This run uses the IHP SG13G2 PDK with a modified .lib file. The gates' delay, capacitance and power values were changed, so the results differ from those of the original IHP SG13G2. The other PDK files (.lef, .gds, wire RC) are unchanged.

**src/rtl/serializador_pacote_pkg.sv**
```systemverilog
`default_nettype none
// ============================================================================
// Module      : serializador_pacote_pkg
// Description : Shared widths, frame length, FSM state encoding and the
//               serial-line level decode for the packet serializer.
// Revision    : 1.0 - initial release
// ============================================================================
package serializador_pacote_pkg;

  localparam int LARGURA_DADOS    = 8;
  localparam int LARGURA_ENDERECO = 3;
  localparam int LARGURA_PACOTE   = LARGURA_ENDERECO + LARGURA_DADOS;

  // start + packet bits + parity + stop
  localparam int BITS_QUADRO      = LARGURA_PACOTE + 3;

  typedef enum logic [2:0] {
    OCIOSO   = 3'd0,
    INICIO   = 3'd1,
    DADOS    = 3'd2,
    PARIDADE = 3'd3,
    PARADA   = 3'd4
  } estado_t;

  // Line level driven while in a given state.
  function automatic logic nivel_tx(input estado_t estado,
                                    input logic    lsb,
                                    input logic    paridade);
    logic nivel;
    nivel = 1'b1;
    case (estado)
      INICIO:   nivel = 1'b0;
      DADOS:    nivel = lsb;
      PARIDADE: nivel = paridade;
      default:  nivel = 1'b1;
    endcase
    return nivel;
  endfunction

endpackage
`default_nettype wire

```
**src/rtl/serializador_pacote_divisor_bit.sv**
```systemverilog
`default_nettype none
// ============================================================================
// Module      : divisor_bit
// Description : Bit-period counter. Counts 0..DIV_BIT-1 while enabled and
//               flags the last cycle of each period with fim_bit_o.
// Revision    : 1.0 - initial release
// ============================================================================
module divisor_bit #(
  parameter int DIV_BIT = 4
) (
  input  logic clk,
  input  logic rst_n,
  input  logic limpar_i,
  input  logic habilita_i,
  output logic fim_bit_o
);

  localparam int            c_LARGURA = (DIV_BIT > 1) ? $clog2(DIV_BIT) : 1;
  localparam logic [c_LARGURA-1:0] c_LIMITE = c_LARGURA'(DIV_BIT - 1);

  logic [c_LARGURA-1:0] cnt_q;
  logic [c_LARGURA-1:0] cnt_d;

  assign fim_bit_o = habilita_i && (cnt_q == c_LIMITE);

  // Next count: wrap at the end of each period, hold when disabled.
  always_comb begin
    cnt_d = cnt_q;
    if (limpar_i || fim_bit_o) begin
      cnt_d = '0;
    end else if (habilita_i) begin
      cnt_d = cnt_q + 1'b1;
    end
  end

  // Counter register.
  always_ff @(posedge clk) begin
    if (!rst_n) begin
      cnt_q <= '0;
    end else begin
      cnt_q <= cnt_d;
    end
  end

endmodule
`default_nettype wire

```
**src/rtl/serializador_pacote.sv**
```systemverilog
`default_nettype none
// ============================================================================
// Module      : serializador_pacote
// Description : Accepts an {endereco,dados} packet over valid/ready and sends
//               it serially: start, packet LSB first, even parity, stop.
//               Each bit lasts DIV_BIT cycles.
// Revision    : 1.0 - initial release
// ============================================================================
module serializador_pacote #(
  parameter int LARGURA_PACOTE = serializador_pacote_pkg::LARGURA_PACOTE,
  parameter int DIV_BIT        = 4
) (
  input  logic                      clk,
  input  logic                      rst_n,
  input  logic [LARGURA_PACOTE-1:0] pacote,
  input  logic                      pacote_valido,
  output logic                      pronto,
  output logic                      tx,
  output logic                      ocupado,
  output logic                      fim_tx
);

  import serializador_pacote_pkg::*;

  localparam logic [3:0] c_ULTIMO_BIT = 4'(LARGURA_PACOTE - 1);

  estado_t                   estado_q, estado_d;
  logic [LARGURA_PACOTE-1:0] desloc_q, desloc_d;
  logic [3:0]                nbit_q,   nbit_d;
  logic                      par_q,    par_d;
  logic                      tx_q,     tx_d;
  logic                      fim_q,    fim_d;

  logic                      w_fim_bit;
  logic                      w_ocioso;

  assign w_ocioso = (estado_q == OCIOSO);
  assign pronto   = w_ocioso;
  assign ocupado  = ~w_ocioso;
  assign tx       = tx_q;
  assign fim_tx   = fim_q;

  // The divider runs only while a frame is in flight and restarts on accept.
  divisor_bit #(
    .DIV_BIT (DIV_BIT)
  ) u_divisor_bit (
    .clk        (clk),
    .rst_n      (rst_n),
    .limpar_i   (w_ocioso),
    .habilita_i (~w_ocioso),
    .fim_bit_o  (w_fim_bit)
  );

  // Next-state, shift register, bit counter and registered-output decode.
  always_comb begin
    estado_d = estado_q;
    desloc_d = desloc_q;
    nbit_d   = nbit_q;
    par_d    = par_q;
    fim_d    = 1'b0;

    case (estado_q)
      OCIOSO: begin
        if (pacote_valido) begin
          desloc_d = pacote;
          par_d    = ^pacote;
          nbit_d   = 4'd0;
          estado_d = INICIO;
        end
      end
      INICIO: begin
        if (w_fim_bit) estado_d = DADOS;
      end
      DADOS: begin
        if (w_fim_bit) begin
          desloc_d = desloc_q >> 1;
          if (nbit_q == c_ULTIMO_BIT) begin
            nbit_d   = 4'd0;
            estado_d = PARIDADE;
          end else begin
            nbit_d   = nbit_q + 4'd1;
          end
        end
      end
      PARIDADE: begin
        if (w_fim_bit) estado_d = PARADA;
      end
      PARADA: begin
        if (w_fim_bit) begin
          estado_d = OCIOSO;
          fim_d    = 1'b1;
        end
      end
      default: estado_d = OCIOSO;
    endcase

    // tx is registered, so it is decoded from the state being entered.
    tx_d = nivel_tx(estado_d, desloc_d[0], par_d);
  end

  // State and datapath registers; reset aborts any frame in flight.
  always_ff @(posedge clk) begin
    if (!rst_n) begin
      estado_q <= OCIOSO;
      desloc_q <= '0;
      nbit_q   <= 4'd0;
      par_q    <= 1'b0;
      tx_q     <= 1'b1;
      fim_q    <= 1'b0;
    end else begin
      estado_q <= estado_d;
      desloc_q <= desloc_d;
      nbit_q   <= nbit_d;
      par_q    <= par_d;
      tx_q     <= tx_d;
      fim_q    <= fim_d;
    end
  end

endmodule
`default_nettype wire

```
**config.mk**
```make
export PLATFORM = ihp-sg13g2
export DESIGN_NAME = serializador_pacote
export DESIGN_NICKNAME = d
export VERILOG_FILES = /design/src/rtl/serializador_pacote_pkg.sv /design/src/rtl/serializador_pacote_divisor_bit.sv /design/src/rtl/serializador_pacote.sv
export SDC_FILE = /design/constraint.sdc
export NUM_CORES = 1
export LEC_CHECK = 0
export BUFFER_PORTS_ARGS = -buffer_cell sg13g2_buf_2
export CORE_AREA = 25 25 96 99
export DETAILED_ROUTE_END_ITERATION = 10
export DIE_AREA = 0 0 121 124
export HOLD_SLACK_MARGIN = 0.06
export LIB_FILES = /design/modified/sg13g2_stdcell_typ_1p20V_25C.lib
export PLACE_DENSITY = 0.66
export SYNTH_ARGS = -nofsm -noshare
export SYNTH_HDL_FRONTEND = slang
export SYNTH_SLANG_ARGS = --single-unit
```
**constraint.sdc**
```tcl
create_clock -name clk -period 0.8 [get_ports clk]
set_input_delay 0.12 -clock clk [delete_from_list [all_inputs] [get_ports clk]]
set_output_delay 0.12 -clock clk [all_outputs]
set_load 0.005 [all_outputs]
```
**ihp-sg13g2_excerpts/config.mk**
```make
# Some lines of ihp-sg13g2/config.mk
# The design's config.mk overrides what is set with ?=.
export DONT_USE_CELLS += \
sg13g2_lgcp_1 \
sg13g2_sighold \
sg13g2_slgcp_1 \
sg13g2_dfrbp_2
export CORE_MARGIN ?= 17.5
export PLACE_DENSITY ?= 0.65
export MIN_ROUTING_LAYER    ?= Metal2
export MAX_ROUTING_LAYER    ?= Metal5
```
**ihp-sg13g2_excerpts/tech.lef**
```lef
# Some lines of ihp-sg13g2/lef/sg13g2_tech.lef
LAYER Metal2
  TYPE ROUTING ;
  DIRECTION VERTICAL ;
  PITCH 0.48 ;
  WIDTH 0.20 ;
END Metal2
LAYER Metal3
  TYPE ROUTING ;
  DIRECTION HORIZONTAL ;
  PITCH 0.42 ;
  WIDTH 0.20 ;
END Metal3
LAYER Metal4
  TYPE ROUTING ;
  DIRECTION VERTICAL ;
  PITCH 0.48 ;
  WIDTH 0.20 ;
END Metal4
LAYER Metal5
  TYPE ROUTING ;
  DIRECTION HORIZONTAL ;
  PITCH 0.42 ;
  WIDTH 0.20 ;
END Metal5
# Some lines of ihp-sg13g2/lef/sg13g2_stdcell.lef
SITE CoreSite
  CLASS CORE ;
  SIZE 0.48 BY 3.78 ;
END CoreSite
```
**ihp-sg13g2_excerpts/setRC.tcl**
```tcl
# Some lines of ihp-sg13g2/setRC.tcl
# kohm/um and pF/um, for estimates until the routed wires are extracted.
set_layer_rc -layer Metal2 -resistance 2.53519E-03 -capacitance 1.69121E-04
set_layer_rc -layer Metal3 -resistance 1.54329E-03 -capacitance 1.82832E-04
set_layer_rc -layer Metal4 -resistance 6.31424E-04 -capacitance 1.66454E-04
set_layer_rc -layer Metal5 -resistance 6.84051E-04 -capacitance 8.57431E-05
set_wire_rc -signal -resistance 2.07259E-03 -capacitance 1.73072E-04
set_wire_rc -clock -resistance 2.48603E-03 -capacitance 1.44812E-04
```
**ihp-sg13g2_excerpts/modified/cells.lib**
```liberty
/* Modified .lib (not the original IHP SG13G2 values) */
/* Excerpt of the modified library that the flow read. It holds, for a selection of cell families,
   the type with the most instances after synthesis of run 1. Some cells of the worst setup path
   after layout of run 1 are included. Delay tables are given for some arcs of that path, cut to the
   rows and columns near its slews and loads. Of an arc's conditions, only those that set its delay
   on the path are kept. Further tables are examples, with their first few index points only.
   Everything else is left out. */
/* /design/modified/sg13g2_stdcell_typ_1p20V_25C.lib (modified) */
library (sg13g2_stdcell_typ_1p20V_25C) {
  delay_model : table_lookup;
  capacitive_load_unit (1,pf);
  leakage_power_unit : "1pW";
  time_unit : "1ns";
  voltage_unit : "1V";
  nom_voltage : 1.2;
  power_lut_template (POWER_7x7ds1) {
    variable_1 : input_transition_time;
    variable_2 : total_output_net_capacitance;
  }
  lu_table_template (TIMING_DELAY_7x7ds1) {
    variable_1 : input_net_transition;
    variable_2 : total_output_net_capacitance;
  }
  power_lut_template (passive_POWER_7x1ds1) {
    variable_1 : input_transition_time;
  }
  cell (sg13g2_a21o_1) {
    area : 12.7008;
    pin (X) {
      direction : "output";
      function : "((A1*A2)+B1)";
      timing () {
        related_pin : "A1";
        timing_sense : positive_unate;
        timing_type : combinational;
        when : "!B1";
        cell_fall (TIMING_DELAY_7x7ds1) {
          index_1 ("0.0186, 0.0966, 0.174");
          index_2 ("0.001, 0.0234, 0.039");
          values ( \
            "0.0727047, 0.122979, 0.151189", \
            "0.0963121, 0.147122, 0.175471", \
            "0.112182, 0.164384, 0.192949" \
          );
        }
      }
    }
    pin (A1) {
      direction : "input";
      capacitance : 0.00201101;
    }
    pin (A2) {
      direction : "input";
      capacitance : 0.00207743;
    }
    pin (B1) {
      direction : "input";
      capacitance : 0.00194741;
    }
  }
  cell (sg13g2_a21oi_1) {
    area : 9.072;
    cell_leakage_power : 117.911;
    pin (Y) {
      direction : "output";
      function : "!((A1*A2)+B1)";
      internal_power () {
        related_pin : "B1";
        rise_power (POWER_7x7ds1) {
          index_1 ("0.0186, 0.0966");
          index_2 ("0.001, 0.0234, 0.039");
          values ( \
            "0.00180792, 0.00216864, 0.00213536", \
            "0.00176, 0.00196801, 0.00200673" \
          );
        }
      }
    }
    pin (A1) {
      direction : "input";
      capacitance : 0.0022303;
    }
    pin (A2) {
      direction : "input";
      capacitance : 0.00225662;
    }
    pin (B1) {
      direction : "input";
      capacitance : 0.00212993;
    }
  }
  cell (sg13g2_a221oi_1) {
    area : 14.5152;
    pin (Y) {
      direction : "output";
      function : "!((A1*A2)+(B1*B2)+C1)";
      timing () {
        related_pin : "B2";
        timing_sense : negative_unate;
        timing_type : combinational;
        when : "(A1 * !A2 * B1 * !C1)";
        cell_rise (TIMING_DELAY_7x7ds1) {
          index_1 ("0.0186, 0.0966");
          index_2 ("0.001, 0.0234");
          values ( \
            "0.0847954, 0.242451", \
            "0.107651, 0.266696" \
          );
        }
      }
      timing () {
        related_pin : "C1";
        timing_sense : negative_unate;
        timing_type : combinational;
        when : "(!A1 * !A2 * B1 * !B2)";
        cell_fall (TIMING_DELAY_7x7ds1) {
          index_1 ("0.0186, 0.0966");
          index_2 ("0.001, 0.0234");
          values ( \
            "0.0198812, 0.0605607", \
            "0.0396945, 0.0973612" \
          );
        }
      }
    }
    pin (A1) {
      direction : "input";
      capacitance : 0.00219525;
    }
    pin (A2) {
      direction : "input";
      capacitance : 0.00222183;
    }
    pin (B1) {
      direction : "input";
      capacitance : 0.00216415;
    }
    pin (B2) {
      direction : "input";
      capacitance : 0.00223524;
    }
    pin (C1) {
      direction : "input";
      capacitance : 0.00211337;
    }
  }
  cell (sg13g2_and3_1) {
    area : 12.7008;
    cell_leakage_power : 227.326;
    pin (X) {
      direction : "output";
      function : "(A*B*C)";
      timing () {
        related_pin : "A";
        timing_sense : positive_unate;
        timing_type : combinational;
        cell_rise (TIMING_DELAY_7x7ds1) {
          index_1 ("0.0186, 0.0966, 0.174");
          index_2 ("0.001, 0.0234");
          values ( \
            "0.0530412, 0.0976497", \
            "0.071803, 0.116713", \
            "0.0854609, 0.131276" \
          );
        }
      }
    }
    pin (A) {
      direction : "input";
      capacitance : 0.001775;
    }
    pin (B) {
      direction : "input";
      capacitance : 0.00176009;
    }
    pin (C) {
      direction : "input";
      capacitance : 0.00176574;
    }
  }
  cell (sg13g2_buf_1) {
    area : 7.2576;
    cell_leakage_power : 134.587;
    pin (X) {
      direction : "output";
      function : "A";
      timing () {
        related_pin : "A";
        timing_sense : positive_unate;
        timing_type : combinational;
        cell_rise (TIMING_DELAY_7x7ds1) {
          index_1 ("0.0186, 0.0966");
          index_2 ("0.001, 0.0234");
          values ( \
            "0.0362817, 0.08418", \
            "0.0605712, 0.108936" \
          );
        }
      }
    }
    pin (A) {
      direction : "input";
      capacitance : 0.00196915;
    }
  }
  cell (sg13g2_dfrbpq_1) {
    area : 48.9888;
    cell_leakage_power : 617.724;
    pin (Q) {
      direction : "output";
      function : "IQ";
    }
    pin (CLK) {
      direction : "input";
      capacitance : 0.00204956;
      internal_power () {
        rise_power (passive_POWER_7x1ds1) {
          index_1 ("0.0186, 0.0966");
          values ( \
            "0.00773276, 0.00746235" \
          );
        }
      }
    }
    pin (D) {
      direction : "input";
      capacitance : 0.00105052;
    }
    pin (RESET_B) {
      direction : "input";
      capacitance : 0.00376413;
    }
    ff (IQ,IQN) {
      clear : "RESET_B'";
      clocked_on : "CLK";
      next_state : "D";
    }
  }
  cell (sg13g2_dfrbpq_2) {
    area : 50.8032;
    pin (Q) {
      direction : "output";
      function : "IQ";
      timing () {
        related_pin : "CLK";
        timing_sense : non_unate;
        timing_type : rising_edge;
        cell_rise (TIMING_DELAY_7x7ds1) {
          index_1 ("0.0186, 0.0966");
          index_2 ("0.001, 0.0468");
          values ( \
            "0.174178, 0.248815", \
            "0.213229, 0.287856" \
          );
        }
      }
    }
    pin (CLK) {
      direction : "input";
      capacitance : 0.0020565;
    }
    pin (D) {
      direction : "input";
      capacitance : 0.00105323;
    }
    pin (RESET_B) {
      direction : "input";
      capacitance : 0.00379673;
    }
    ff (IQ,IQN) {
      clear : "RESET_B'";
      clocked_on : "CLK";
      next_state : "D";
    }
  }
  cell (sg13g2_inv_1) {
    area : 5.4432;
    cell_leakage_power : 127.896;
    pin (Y) {
      direction : "output";
      function : "!(A)";
      timing () {
        related_pin : "A";
        timing_sense : negative_unate;
        timing_type : combinational;
        cell_rise (TIMING_DELAY_7x7ds1) {
          index_1 ("0.0186, 0.0966");
          index_2 ("0.001, 0.0234, 0.039");
          values ( \
            "0.0119275, 0.0492402, 0.0743195", \
            "0.0231034, 0.0738798, 0.0999584" \
          );
        }
      }
    }
    pin (A) {
      direction : "input";
      capacitance : 0.0028101;
    }
  }
  cell (sg13g2_mux2_1) {
    area : 18.144;
    cell_leakage_power : 399.069;
    pin (X) {
      direction : "output";
      function : "(!S*A0)+(S*A1)";
      timing () {
        related_pin : "A0";
        timing_sense : positive_unate;
        timing_type : combinational;
        cell_rise (TIMING_DELAY_7x7ds1) {
          index_1 ("0.0186, 0.0966");
          index_2 ("0.001, 0.0234, 0.039");
          values ( \
            "0.068431, 0.1296, 0.168049", \
            "0.0991918, 0.160649, 0.199182" \
          );
        }
      }
    }
    pin (A0) {
      direction : "input";
      capacitance : 0.00258591;
    }
    pin (A1) {
      direction : "input";
      capacitance : 0.00268269;
    }
    pin (S) {
      direction : "input";
      capacitance : 0.00469679;
    }
  }
  cell (sg13g2_nand2_1) {
    area : 7.2576;
    cell_leakage_power : 94.2449;
    pin (Y) {
      direction : "output";
      function : "!(A*B)";
    }
    pin (A) {
      direction : "input";
      capacitance : 0.00245304;
    }
    pin (B) {
      direction : "input";
      capacitance : 0.0025314;
    }
  }
  cell (sg13g2_nand3_1) {
    area : 9.072;
    pin (Y) {
      direction : "output";
      function : "!(A*B*C)";
      timing () {
        related_pin : "C";
        timing_sense : negative_unate;
        timing_type : combinational;
        cell_fall (TIMING_DELAY_7x7ds1) {
          index_1 ("0.0186, 0.0966");
          index_2 ("0.001, 0.0234, 0.039");
          values ( \
            "0.0411488, 0.138609, 0.205519", \
            "0.0596829, 0.161109, 0.228378" \
          );
        }
      }
    }
    pin (A) {
      direction : "input";
      capacitance : 0.0024478;
    }
    pin (B) {
      direction : "input";
      capacitance : 0.00255807;
    }
    pin (C) {
      direction : "input";
      capacitance : 0.00253229;
    }
  }
  cell (sg13g2_nor2_1) {
    area : 7.2576;
    cell_leakage_power : 89.5574;
    pin (Y) {
      direction : "output";
      function : "!(A+B)";
      timing () {
        related_pin : "A";
        timing_sense : negative_unate;
        timing_type : combinational;
        cell_rise (TIMING_DELAY_7x7ds1) {
          index_1 ("0.0186, 0.0966, 0.174");
          index_2 ("0.001, 0.0234");
          values ( \
            "0.0356557, 0.146979", \
            "0.055769, 0.173434", \
            "0.0666978, 0.196517" \
          );
        }
      }
    }
    pin (A) {
      direction : "input";
      capacitance : 0.00218929;
    }
    pin (B) {
      direction : "input";
      capacitance : 0.00210172;
    }
  }
  cell (sg13g2_o21ai_1) {
    area : 9.072;
    cell_leakage_power : 187.427;
    pin (Y) {
      direction : "output";
      function : "!((A1+A2)*B1)";
      timing () {
        related_pin : "A1";
        timing_sense : negative_unate;
        timing_type : combinational;
        cell_rise (TIMING_DELAY_7x7ds1) {
          index_1 ("0.0186, 0.0966, 0.174");
          index_2 ("0.001, 0.0234, 0.039");
          values ( \
            "0.0487943, 0.163248, 0.241618", \
            "0.0696043, 0.186903, 0.265481", \
            "0.0831353, 0.207148, 0.286013" \
          );
        }
      }
    }
    pin (A1) {
      direction : "input";
      capacitance : 0.0034727;
    }
    pin (A2) {
      direction : "input";
      capacitance : 0.00344082;
    }
    pin (B1) {
      direction : "input";
      capacitance : 0.00330592;
    }
  }
  cell (sg13g2_or3_1) {
    area : 12.7008;
    cell_leakage_power : 237.75;
    pin (X) {
      direction : "output";
      function : "(A+B+C)";
      timing () {
        related_pin : "A";
        timing_sense : positive_unate;
        timing_type : combinational;
        cell_rise (TIMING_DELAY_7x7ds1) {
          index_1 ("0.0186, 0.0966, 0.174");
          index_2 ("0.001, 0.0234, 0.039");
          values ( \
            "0.0426072, 0.08725, 0.116099", \
            "0.0695917, 0.114495, 0.143317", \
            "0.0879377, 0.133562, 0.162359" \
          );
        }
      }
    }
    pin (A) {
      direction : "input";
      capacitance : 0.00264611;
    }
    pin (B) {
      direction : "input";
      capacitance : 0.00257818;
    }
    pin (C) {
      direction : "input";
      capacitance : 0.00245114;
    }
  }
  cell (sg13g2_tiehi) {
    area : 7.2576;
    cell_leakage_power : 80.1312;
    pin (L_HI) {
      direction : "output";
      function : "1";
    }
  }
  cell (sg13g2_xnor2_1) {
    area : 14.5152;
    cell_leakage_power : 192.819;
    pin (Y) {
      direction : "output";
      function : "!(A^B)";
      timing () {
        related_pin : "A";
        timing_sense : non_unate;
        timing_type : combinational;
        cell_rise (TIMING_DELAY_7x7ds1) {
          index_1 ("0.0186, 0.0966");
          index_2 ("0.001, 0.0234");
          values ( \
            "0.0375333, 0.128626", \
            "0.0565371, 0.150822" \
          );
        }
      }
      internal_power () {
        related_pin : "B";
        rise_power (POWER_7x7ds1) {
          index_1 ("0.0186, 0.0966, 0.174");
          index_2 ("0.001, 0.0234");
          values ( \
            "0.00509098, 0.00506982", \
            "0.00487518, 0.00497608", \
            "0.00487875, 0.004985" \
          );
        }
      }
    }
    pin (A) {
      direction : "input";
      capacitance : 0.00449743;
    }
    pin (B) {
      direction : "input";
      capacitance : 0.00407065;
    }
  }
}
```
# results with the modified .lib
Cells and area after synthesis of run 1, for the excerpt's cell types
{ "synth_cell_usage": {"columns": ["cell", "count", "area_um2"], "rows": [
  ["dfrbpq_1", 23, 1126.7],
  ["nand2_1", 14, 101.6],
  ["a21oi_1", 13, 117.9],
  ["nor2_1", 12, 87.1],
  ["xnor2_1", 11, 159.7],
  ["and3_1", 5, 63.5],
  ["inv_1", 4, 21.8],
  ["nand3_1", 3, 27.2],
  ["a221oi_1", 2, 29.0],
  ["o21ai_1", 2, 18.1],
  ["buf_1", 2, 14.5],
  ["mux2_1", 1, 18.1],
  ["a21o_1", 1, 12.7],
  ["or3_1", 1, 12.7],
  ["tiehi", 1, 7.3],
  ["types not in the excerpt (14)", 36, 406.0],
  ["total", 131, 2224.0]
]} }

Worst setup path after layout of run 1, arc by arc
With extracted wires. A load is pins plus wire; the timer also models wire resistance, so a delay can differ from the table's value at that load.
{ "layout_launch": {"kind": "reg-to-reg", "launch_clock_arrival_ns": 0.1323} }
{ "layout_arcs": {"columns": ["cell", "arc", "edges", "input_wire_delay_ns", "input_transition_ns", "fanout", "load_cap_pF", "arc_delay_ns"], "rows": [
  ["dfrbpq_2", "CLK -> Q", "rise -> rise", 0.0000, 0.0282, 7, 0.0244, 0.2170],
  ["nand3_1", "C -> Y", "rise -> fall", 0.0004, 0.0637, 2, 0.0095, 0.0895],
  ["a21o_1", "A1 -> X", "fall -> fall", 0.0000, 0.0762, 3, 0.0113, 0.1134],
  ["a221oi_1", "B2 -> Y", "fall -> rise", 0.0001, 0.0400, 2, 0.0080, 0.1401],
  ["and3_1", "A -> X", "rise -> rise", 0.0001, 0.1290, 1, 0.0038, 0.0832],
  ["a221oi_1", "C1 -> Y", "rise -> fall", 0.0000, 0.0219, 1, 0.0024, 0.0234]
]} }
{ "layout_capture": {"arrival_ns": 0.7995, "required_time_ns": 0.8041, "setup_slack_ns": 0.0046} }

# results with the modified .lib
==> flow_summary.ini, run 1 <==
[clock_network]
cts.clk_slew.worst_paths_ps = 30
htree_num_levels = 2
cts.path.max_buffers = 2
hold_buffers = 0
cts_inserted_buffers = 5
cts-root-buf = buf_4
clock_latency_ps = 130
cts_tree = built
clkSinkCount = 23

[setup_path]
reg2reg_from = estado_q[1]
end_kind = flop
crit_path_frequent_cell = a221oi_1
arrival_ps = 800
crit_path_max_fanout = 7
cp.required_ps = 800
crit_type = reg -> reg
worstRegToRegCells = 5
crit_path_end = tx
critPathSlowestCell = dfrbpq_2
r2r_slack_ps = 5
path_cells = nand3_1, a21o_1, a221oi_1, and3_1, a221oi_1
r2r-end = tx
critical_path.startpoint = estado_q[1]
critPathLaunchType = flop
critical-path-max-stage-delay_ps = 220

[yosys]
synth_top_area_share_pct = 50.7
synthFlopType = dfrbpq_1
ys_seq_area_share_pct = 50.7
ys_ff_latch = 23
yosys-top-cells-area = dfrbpq_1 51%, xnor2_1 7.2%, a22oi_1 5.4%
syn_inst = 131
synthesis.area_mm2 = 0.00222
yosysWarningCount = 1
syn_avg_cell_area_um2 = 17.0
yosysTopAreaCell = dfrbpq_1
ys_types = 29

[final_layout]
fill_cells = 317
num_antenna_cells = 0
final_nets = 203
layout.cells.non_filler = 188
area_growth_pct = 22.8
final_layout_size_suffix_gt1_share_pct = 20.7
fin_util_pct = 53.9

[place]
gp_congestion = 0.504
dpl.cell_count = 178
port_buffers = 17
hpwl_um = 3260
pre_cts_slack_ps = -18.4

[timing]
min_period_ps = 795
tightest_slew_ps = 129
setup_viol = 0
max_slew_margin_pct = 94.9
fmax_mhz = 1260
hold_violations = 0
finClkSkew_ps = 3.20
setup_ws_ps = 4.64
drv_fanout = 0
finalSetupTns_ps = 0
fin_crit_sh_pct = 99.4
grt_setup_unrepaired = yes
finalMaxSlewViolations = 0

[grt]
grt_max_degree = 9
track_usage_pct = 4.17
grt_pass1_wl_um = 6750
grt_pass1_vias = 1080
overflow = 0
antenna_found_initial = 0

[run]
drv_cap = 0

[route]
viasPerCell = 5.71
vias = 1074
wl_um = 4080
dr.pass1.iters = 4
drc = 0
wire_per_inst_um = 21.7
drt-initial-drc-count = 108
postRouteAntennaNets = 0

[worst_hold_path]
min_path_type = in -> reg
min_path_cells = 3

[floorplan]
die-width_um = 121
rows = 19
num_tap_cells = 0
core_area_mm2 = 0.00507
die_area_mm2 = 0.0150
start_util_pct = 43.9
ios = 18
die-height_um = 124

[power]
vdd_drop_max_mv = 4.83
total_power_mw = 1.70
leakagePower_nw = 205
powerDensity_mw_per_mm2 = 622

[outcome]
status = finished clean
## kinds of logic after synthesis
logic type      share of synthesized area, %
other cells                            0.326
mux                                    0.816
simple gates                            21.9
compound gates                          13.4
flops                                   50.7
xor+xnor                                9.79
buf+inv                                 3.10
## final cells by class
cell class,instances,area [um2],area share [%]
Multi-Input combinational cell,99,1050,38.2
Sequential cell,23,1130,41.5
Timing Repair Buffer,33,283,10.4
Clock buffer,6,81.6,2.99
Inverter,4,21.8,0.797
Tie cell,23,167,6.11
## state kept, by name (all words and copies together), names as in the netlist
name / flops
desloc_q: 11
par_q: 1
tx: 1
estado_q: 3
fim_tx: 1
nbit_q: 4
u_divisor_bit.cnt_q: 2
## per-layer routing
layer | vias to the layer above | global-route usage (%) | wire length, um
Metal5 | - | 0 | 0
Metal4 | 0 | 0.154 | 92
Metal3 | 18 | 6.30 | 1860
Metal2 | 494 | 10.7 | 2130
Metal1 | 562 | - | -
## report_power, final
group	switching, mW	internal (mW)
Clock	0.211	0.140
Combinational	0.112	0.0771
Sequential	0.0183	1.14
Total	0.342	1.36
## timing repair
action / 4_1_cts / 5_1_grt
endpoints found under the hold margin: 0 / 0
pin swaps: 1 / 6
gates resized for setup: 3 / 8
setup buffers: 1 / 3
setup endpoints to repair: 5 / 13
cloned: 0 / 0
## worst max-delay path: cells and delay by family (launching register included)
kind	cells	cell delay [ps]
flops	1	220
simple gates	2	170
compound gates	3	270
## cell usage after synthesis (all sizes together), types with 2 or more instances
library cell	instances
dfrbpq	23
nand2	15
a21oi	13
nor2	12
a22oi	11
xnor2	11
and3	5
nor3	5
buf	4
inv	4
nand2b	4
xor2	4
nand3	3
nor2b	3
a221oi	2
and2	2
o21ai	2
or2	2
## through the flow
step / cell area [um2] / hold WS [ps]
2_1_floorplan: 2380 / 194
3_3_place_gp: 2580 / 257
3_5_place_dp: 2580 / 261
4_1_cts: 2680 / 119
5_1_grt: 2730 / 110
6_report: 2730 / 122
## layout by cell type (no fill, tap or decap), types with 4 or more instances in the layout
cell,instances
tiehi,23
buf_2,21
dfrbpq_1,19
nand2_1,14
nor2_1,12
buf_1,12
a21oi_1,11
xnor2_1,11
a22oi_1,11
buf_4,6
and3_1,5
inv_1,4
xor2_1,4
dfrbpq_2,4
## how the worst min path moves through the flow
stage          startpoint                     end
5_1_grt             rst_n  u_divisor_bit.cnt_q[0]
4_1_cts             rst_n  u_divisor_bit.cnt_q[0]
6_report            rst_n  u_divisor_bit.cnt_q[0]
2_1_floorplan       rst_n  u_divisor_bit.cnt_q[0]
3_5_place_dp        rst_n  u_divisor_bit.cnt_q[0]
3_3_place_gp        rst_n  u_divisor_bit.cnt_q[0]
Power figures use the tool's default switching activity.
==> run 2: changes to the inputs <==
Clock period 0.8 ns to 1.05 ns, I/O delays scaled along.
# results with the modified .lib
==> run 2 against run 1 <==
Against the previous run:
- fmax fell by 8.0%
- non-clock buffer count fell by 11
- register-to-register slack improved by 180 ps
- die area did not move
- wire length fell by 9.7%
- sequential power fell by 24%
- flip-flop and latch count did not move
- critical endpoint unchanged
- largest power group unchanged
==> flow_summary.ini, run 2 (synthesized netlist as in run 1, its figures left out) <==
[route]
dr.pass1.iters = 4
postRouteAntennaNets = 0
vias = 969
wl_um = 3680
wl_metal2_um = 1840
wl_metal3_um = 1740
viasPerCell = 5.47
drt-initial-drc-count = 100
wire_per_inst_um = 20.8
routed-wl-metal4_um = 106
drc = 0

[timing]
finClkSkew_ps = 1.47
setup_ws_ps = 186
tightest_slew_ps = 163
drv_fanout = 0
finalSetupTns_ps = 0
hold_violations = 0
finalMaxSlewViolations = 0
min_period_ps = 864
timing.hold.ws_ps = 169
setup_viol = 0
grt_setup_unrepaired = no
max_slew_margin_pct = 93.5
fin_crit_sh_pct = 82.3
fmax_mhz = 1160

[clock_network]
htree_num_levels = 2
cts_inserted_buffers = 5
hold_buffers = 0
cts.clk_slew.worst_paths_ps = 30
cts_tree = built
cts.path.max_buffers = 2
clkSinkCount = 23
post-cts-setup-buffers = 0
cts-root-buf = buf_4
cts_resized = 0
clock_latency_ps = 130

[grt]
grt_pass1_wl_um = 6030
overflow = 0
track_usage_pct = 3.70
grt_pass1_vias = 1005
grt_max_degree = 9
antenna_found_initial = 0

[place]
pre_cts_slack_ps = 203
port_buffers = 17
hpwl_um = 3010
gp_congestion = 0.505

[worst_hold_path]
min_path_cells = 3
min_to = u_divisor_bit.cnt_q[0]
worstHoldStart = rst_n
min_path_type = in -> reg

[power]
leakagePower_nw = 217
vdd_drop_max_mv = 7.25
seqPwrFrac_pct = 69.1
switching_share_pct = 19.7
comb_power_share_pct = 10.2
powerDensity_mw_per_mm2 = 491
power_frac_clock_pct = 20.7
p_int_mw = 1.03
p_switching_mw = 0.252
total_power_mw = 1.28

[setup_path]
r2r-end = tx
crit_type = reg -> reg
reg2reg_from = estado_q[1]
arrival_ps = 870
end_kind = flop
crit_path_max_fanout = 8
critical_path.startpoint = estado_q[1]
cp.required_ps = 1060
worstRegToRegCells = 6
r2r_slack_ps = 190
critPathLaunchType = flop

[floorplan]
core_area_mm2 = 0.00507
ios = 18
die-height_um = 124
die-width_um = 121
start_util_pct = 43.9
die_area_mm2 = 0.0150
num_tap_cells = 0
rows = 19

[final_layout]
final_nets = 192
final_cell_mix = 23 x dfrbpq_1, 23 x tiehi, 19 x buf_2
largest-register = desloc_q
area_growth_pct = 17.4
largest_reg_flops = 11
reg_top3 = desloc_q: 11 flops, nbit_q: 4 flops, estado_q: 3 flops
final_layout_size_suffix_gt1_share_pct = 15.8
num_antenna_cells = 0

[outcome]
status = finished clean

[run]
drv_cap = 0
[run 2: cell types whose count changed in the layout (fill, tap and decap cells not counted), sizes merged]
| cell | delta |
|---|---|
| buf | -11 |
[run 2: how the worst max path moves through the flow]
stage | depth (start not counted) | slack, ps | endpoint
floorplan | 6 | 280 | tx
global placement | 6 | 230 | tx
detailed placement | 6 | 200 | tx
CTS | 6 | 190 | tx
global route | 6 | 90 | tx
finish | 6 | 190 | tx
[run 2: layout make-up]
cell class / instances / area, um2
tie: 23 / 167
inverter: 4 / 21.8
fill: 306 / 2460
timing repair buffer: 22 / 192
multi-input combinational: 99 / 1020
sequential: 23 / 1130
clock buffer: 6 / 81.6
[run 2: metrics by stage]
step	utilization, %	instances	instance area [um2]
after floorplan	-	153	2380
after global placement	49.9	171	2530
after detailed placement	49.9	171	2530
after CTS	51.5	177	2610
after global routing	51.5	177	2610
final	51.5	177	2610
[run 2: layer usage]
layer,up-vias,part of all wire [%],track usage (%)
Metal1,539,-,-
Metal2,408,50,8.88
Metal3,22,47,6.08
Metal4,0,2.9,0.0922
Metal5,-,0,0
[run 2: worst max-delay path, stage by stage, from the launching register on]
cell      delay, ps
dfrbpq_1        220
nor3_2          130
and2_1          110
buf_1           100
nor2b_1          40
nor3_1           80
a221oi_1         50
[run 2: power by group through the flow]
stage / clock network, mW / registers (mW) / logic (mW)
after floorplan: 0 / 0.886 / 0.0899
after global placement: 0 / 0.890 / 0.128
after detailed placement: 0 / 0.891 / 0.131
after CTS: 0.283 / 0.884 / 0.132
after global routing: 0.313 / 0.888 / 0.153
final: 0.265 / 0.884 / 0.131
==> run 3: changes to the inputs <==
Clock period 1.05 ns to 0.9 ns, I/O delays scaled along.
# results with the modified .lib
==> run 3 against run 2 <==
Against the previous run:
- die area is the same
- power is 17% higher
- critical path type unchanged
- cell count grew 2.3%
- clock power is 18% higher
==> flow_summary.ini, run 3 (synthesized netlist as in run 1, its figures left out) <==
[setup_path]
critical-path-max-stage-delay_ps = 240
critPathSlowestCell = dfrbpq_1
crit_path_max_fanout = 8
crit_path_frequent_cell = buf_1
path_cells = nand2b_1, a21o_1, buf_1, buf_1, nand2_1, a21oi_1
critPathLaunchType = flop
arrival_ps = 840
end_kind = flop
crit_type = reg -> reg
cp.required_ps = 910

[place]
dpl.cell_count = 175
port_buffers = 17
hpwl_um = 3130
gp_congestion = 0.513

[power]
leakagePower_nw = 218
total_power_mw = 1.50
vdd_drop_max_mv = 11.6
powerDensity_mw_per_mm2 = 568

[timing]
hold_violations = 0
finalMaxSlewViolations = 0
setup_viol = 0
fin_crit_sh_pct = 92.1
tightest_slew_ps = 138
max_slew_margin_pct = 94.5
finalSetupTns_ps = 0
fmax_mhz = 1210
drv_fanout = 0
grt_setup_unrepaired = no
finClkSkew_ps = 3.61
min_period_ps = 829

[route]
drt-initial-drc-count = 67
viasPerCell = 5.57
dr.pass1.iters = 2
drc = 0
vias = 1009
wire_per_inst_um = 21.3
postRouteAntennaNets = 0
wl_um = 3850

[floorplan]
die-width_um = 121
start_util_pct = 43.9
die_area_mm2 = 0.0150
die-height_um = 124
num_tap_cells = 0
ios = 18
core_area_mm2 = 0.00507
rows = 19

[final_layout]
layout.cells.non_filler = 181
reg_top3 = desloc_q: 11 flops, nbit_q: 4 flops, estado_q: 3 flops
largest-register = desloc_q
area_growth_pct = 18.6
seq_area_mm2 = 0.00113
final_layout_size_suffix_gt1_share_pct = 14.9
final_nets = 196
final_cell_mix = 23 x dfrbpq_1, 23 x tiehi, 18 x buf_2
multiInputGateArea_mm2 = 0.00102
num_antenna_cells = 0
fill_cells = 289
largest_reg_flops = 11

[grt]
grt_util_metal4_pct = 0
grt_max_degree = 9
overflow = 0
grt_pass1_wl_um = 6310
busiest_layer = Metal2
antenna_found_initial = 0
track_usage_pct = 3.84
use_metal2_pct = 9.31
use_metal3_pct = 6.32
grt_pass1_vias = 1070

[clock_network]
clkSinkCount = 23
post-cts-setup-buffers = 0
cts.clk_slew.worst_paths_ps = 30
clock_latency_ps = 130
cts_inserted_buffers = 5
htree_num_levels = 2
cts_tree = built
cts.path.max_buffers = 2
cts_resized = 0
cts-root-buf = buf_4
hold_buffers = 0

[worst_hold_path]
min_path_type = in -> reg

[run]
drv_cap = 0

[outcome]
status = finished clean
-- run 3: cell types whose count changed in the layout (fill, tap and decap cells not counted) --
cell	change
buf_2	-1
buf_1	+5
-- run 3: per-layer routing --
metal / up-vias / wire [um] / part of all wire [%]
Metal5: - / 0 / 0
Metal2: 453 / 2010 / 52
Metal1: 550 / - / -
Metal4: 0 / 38 / 0.99
Metal3: 6 / 1800 / 47
-- run 3: final cells by class --
cell class,count,area share (%)
Sequential cell,23,42.7
Tie cell,23,6.33
Inverter,4,0.825
Clock buffer,6,3.09
Timing Repair Buffer,26,8.32
Multi-Input combinational cell,99,38.7
-- run 3: worst paths after layout --
| kind | start | slack (ps) | cells past startpoint | to |
|---|---|---|---|---|
| setup / recovery | estado_q[1] | 70 | 6 | desloc_q[9] |
| hold reg to reg | desloc_q[1] | 270 | 2 | desloc_q[1] |
| hold / removal | rst_n | 150 | 3 | u_divisor_bit.cnt_q[0] |
| setup reg to reg | estado_q[1] | 70 | 6 | desloc_q[9] |
-- run 3: where the power goes --
group | switching (mW) | internal [mW] | total [mW]
Clock | 0.187 | 0.124 | 0.312
Sequential | 0.0181 | 1.01 | 1.03
Combinational | 0.0926 | 0.0633 | 0.156
-- run 3: worst max-delay path: cells and delay by family (launching register included) --
| kind | cells | cell delay, ps |
|---|---|---|
| compound gates | 2 | 160 |
| flops | 1 | 240 |
| buf+inv | 2 | 200 |
| simple gates | 2 | 110 |
-- run 3: through the flow --
step | utilization (%) | instance area [um2] | setup slack, ps | hold WS (ps)
2_1_floorplan | - | 2380 | 128 | 209
3_3_place_gp | 50.4 | 2560 | 98.1 | 261
3_5_place_dp | 50.4 | 2560 | 88.9 | 266
4_1_cts | 52.1 | 2640 | 76.2 | 143
5_1_grt | 52.1 | 2640 | 9.91 | 143
6_report | 52.1 | 2640 | 70.7 | 149
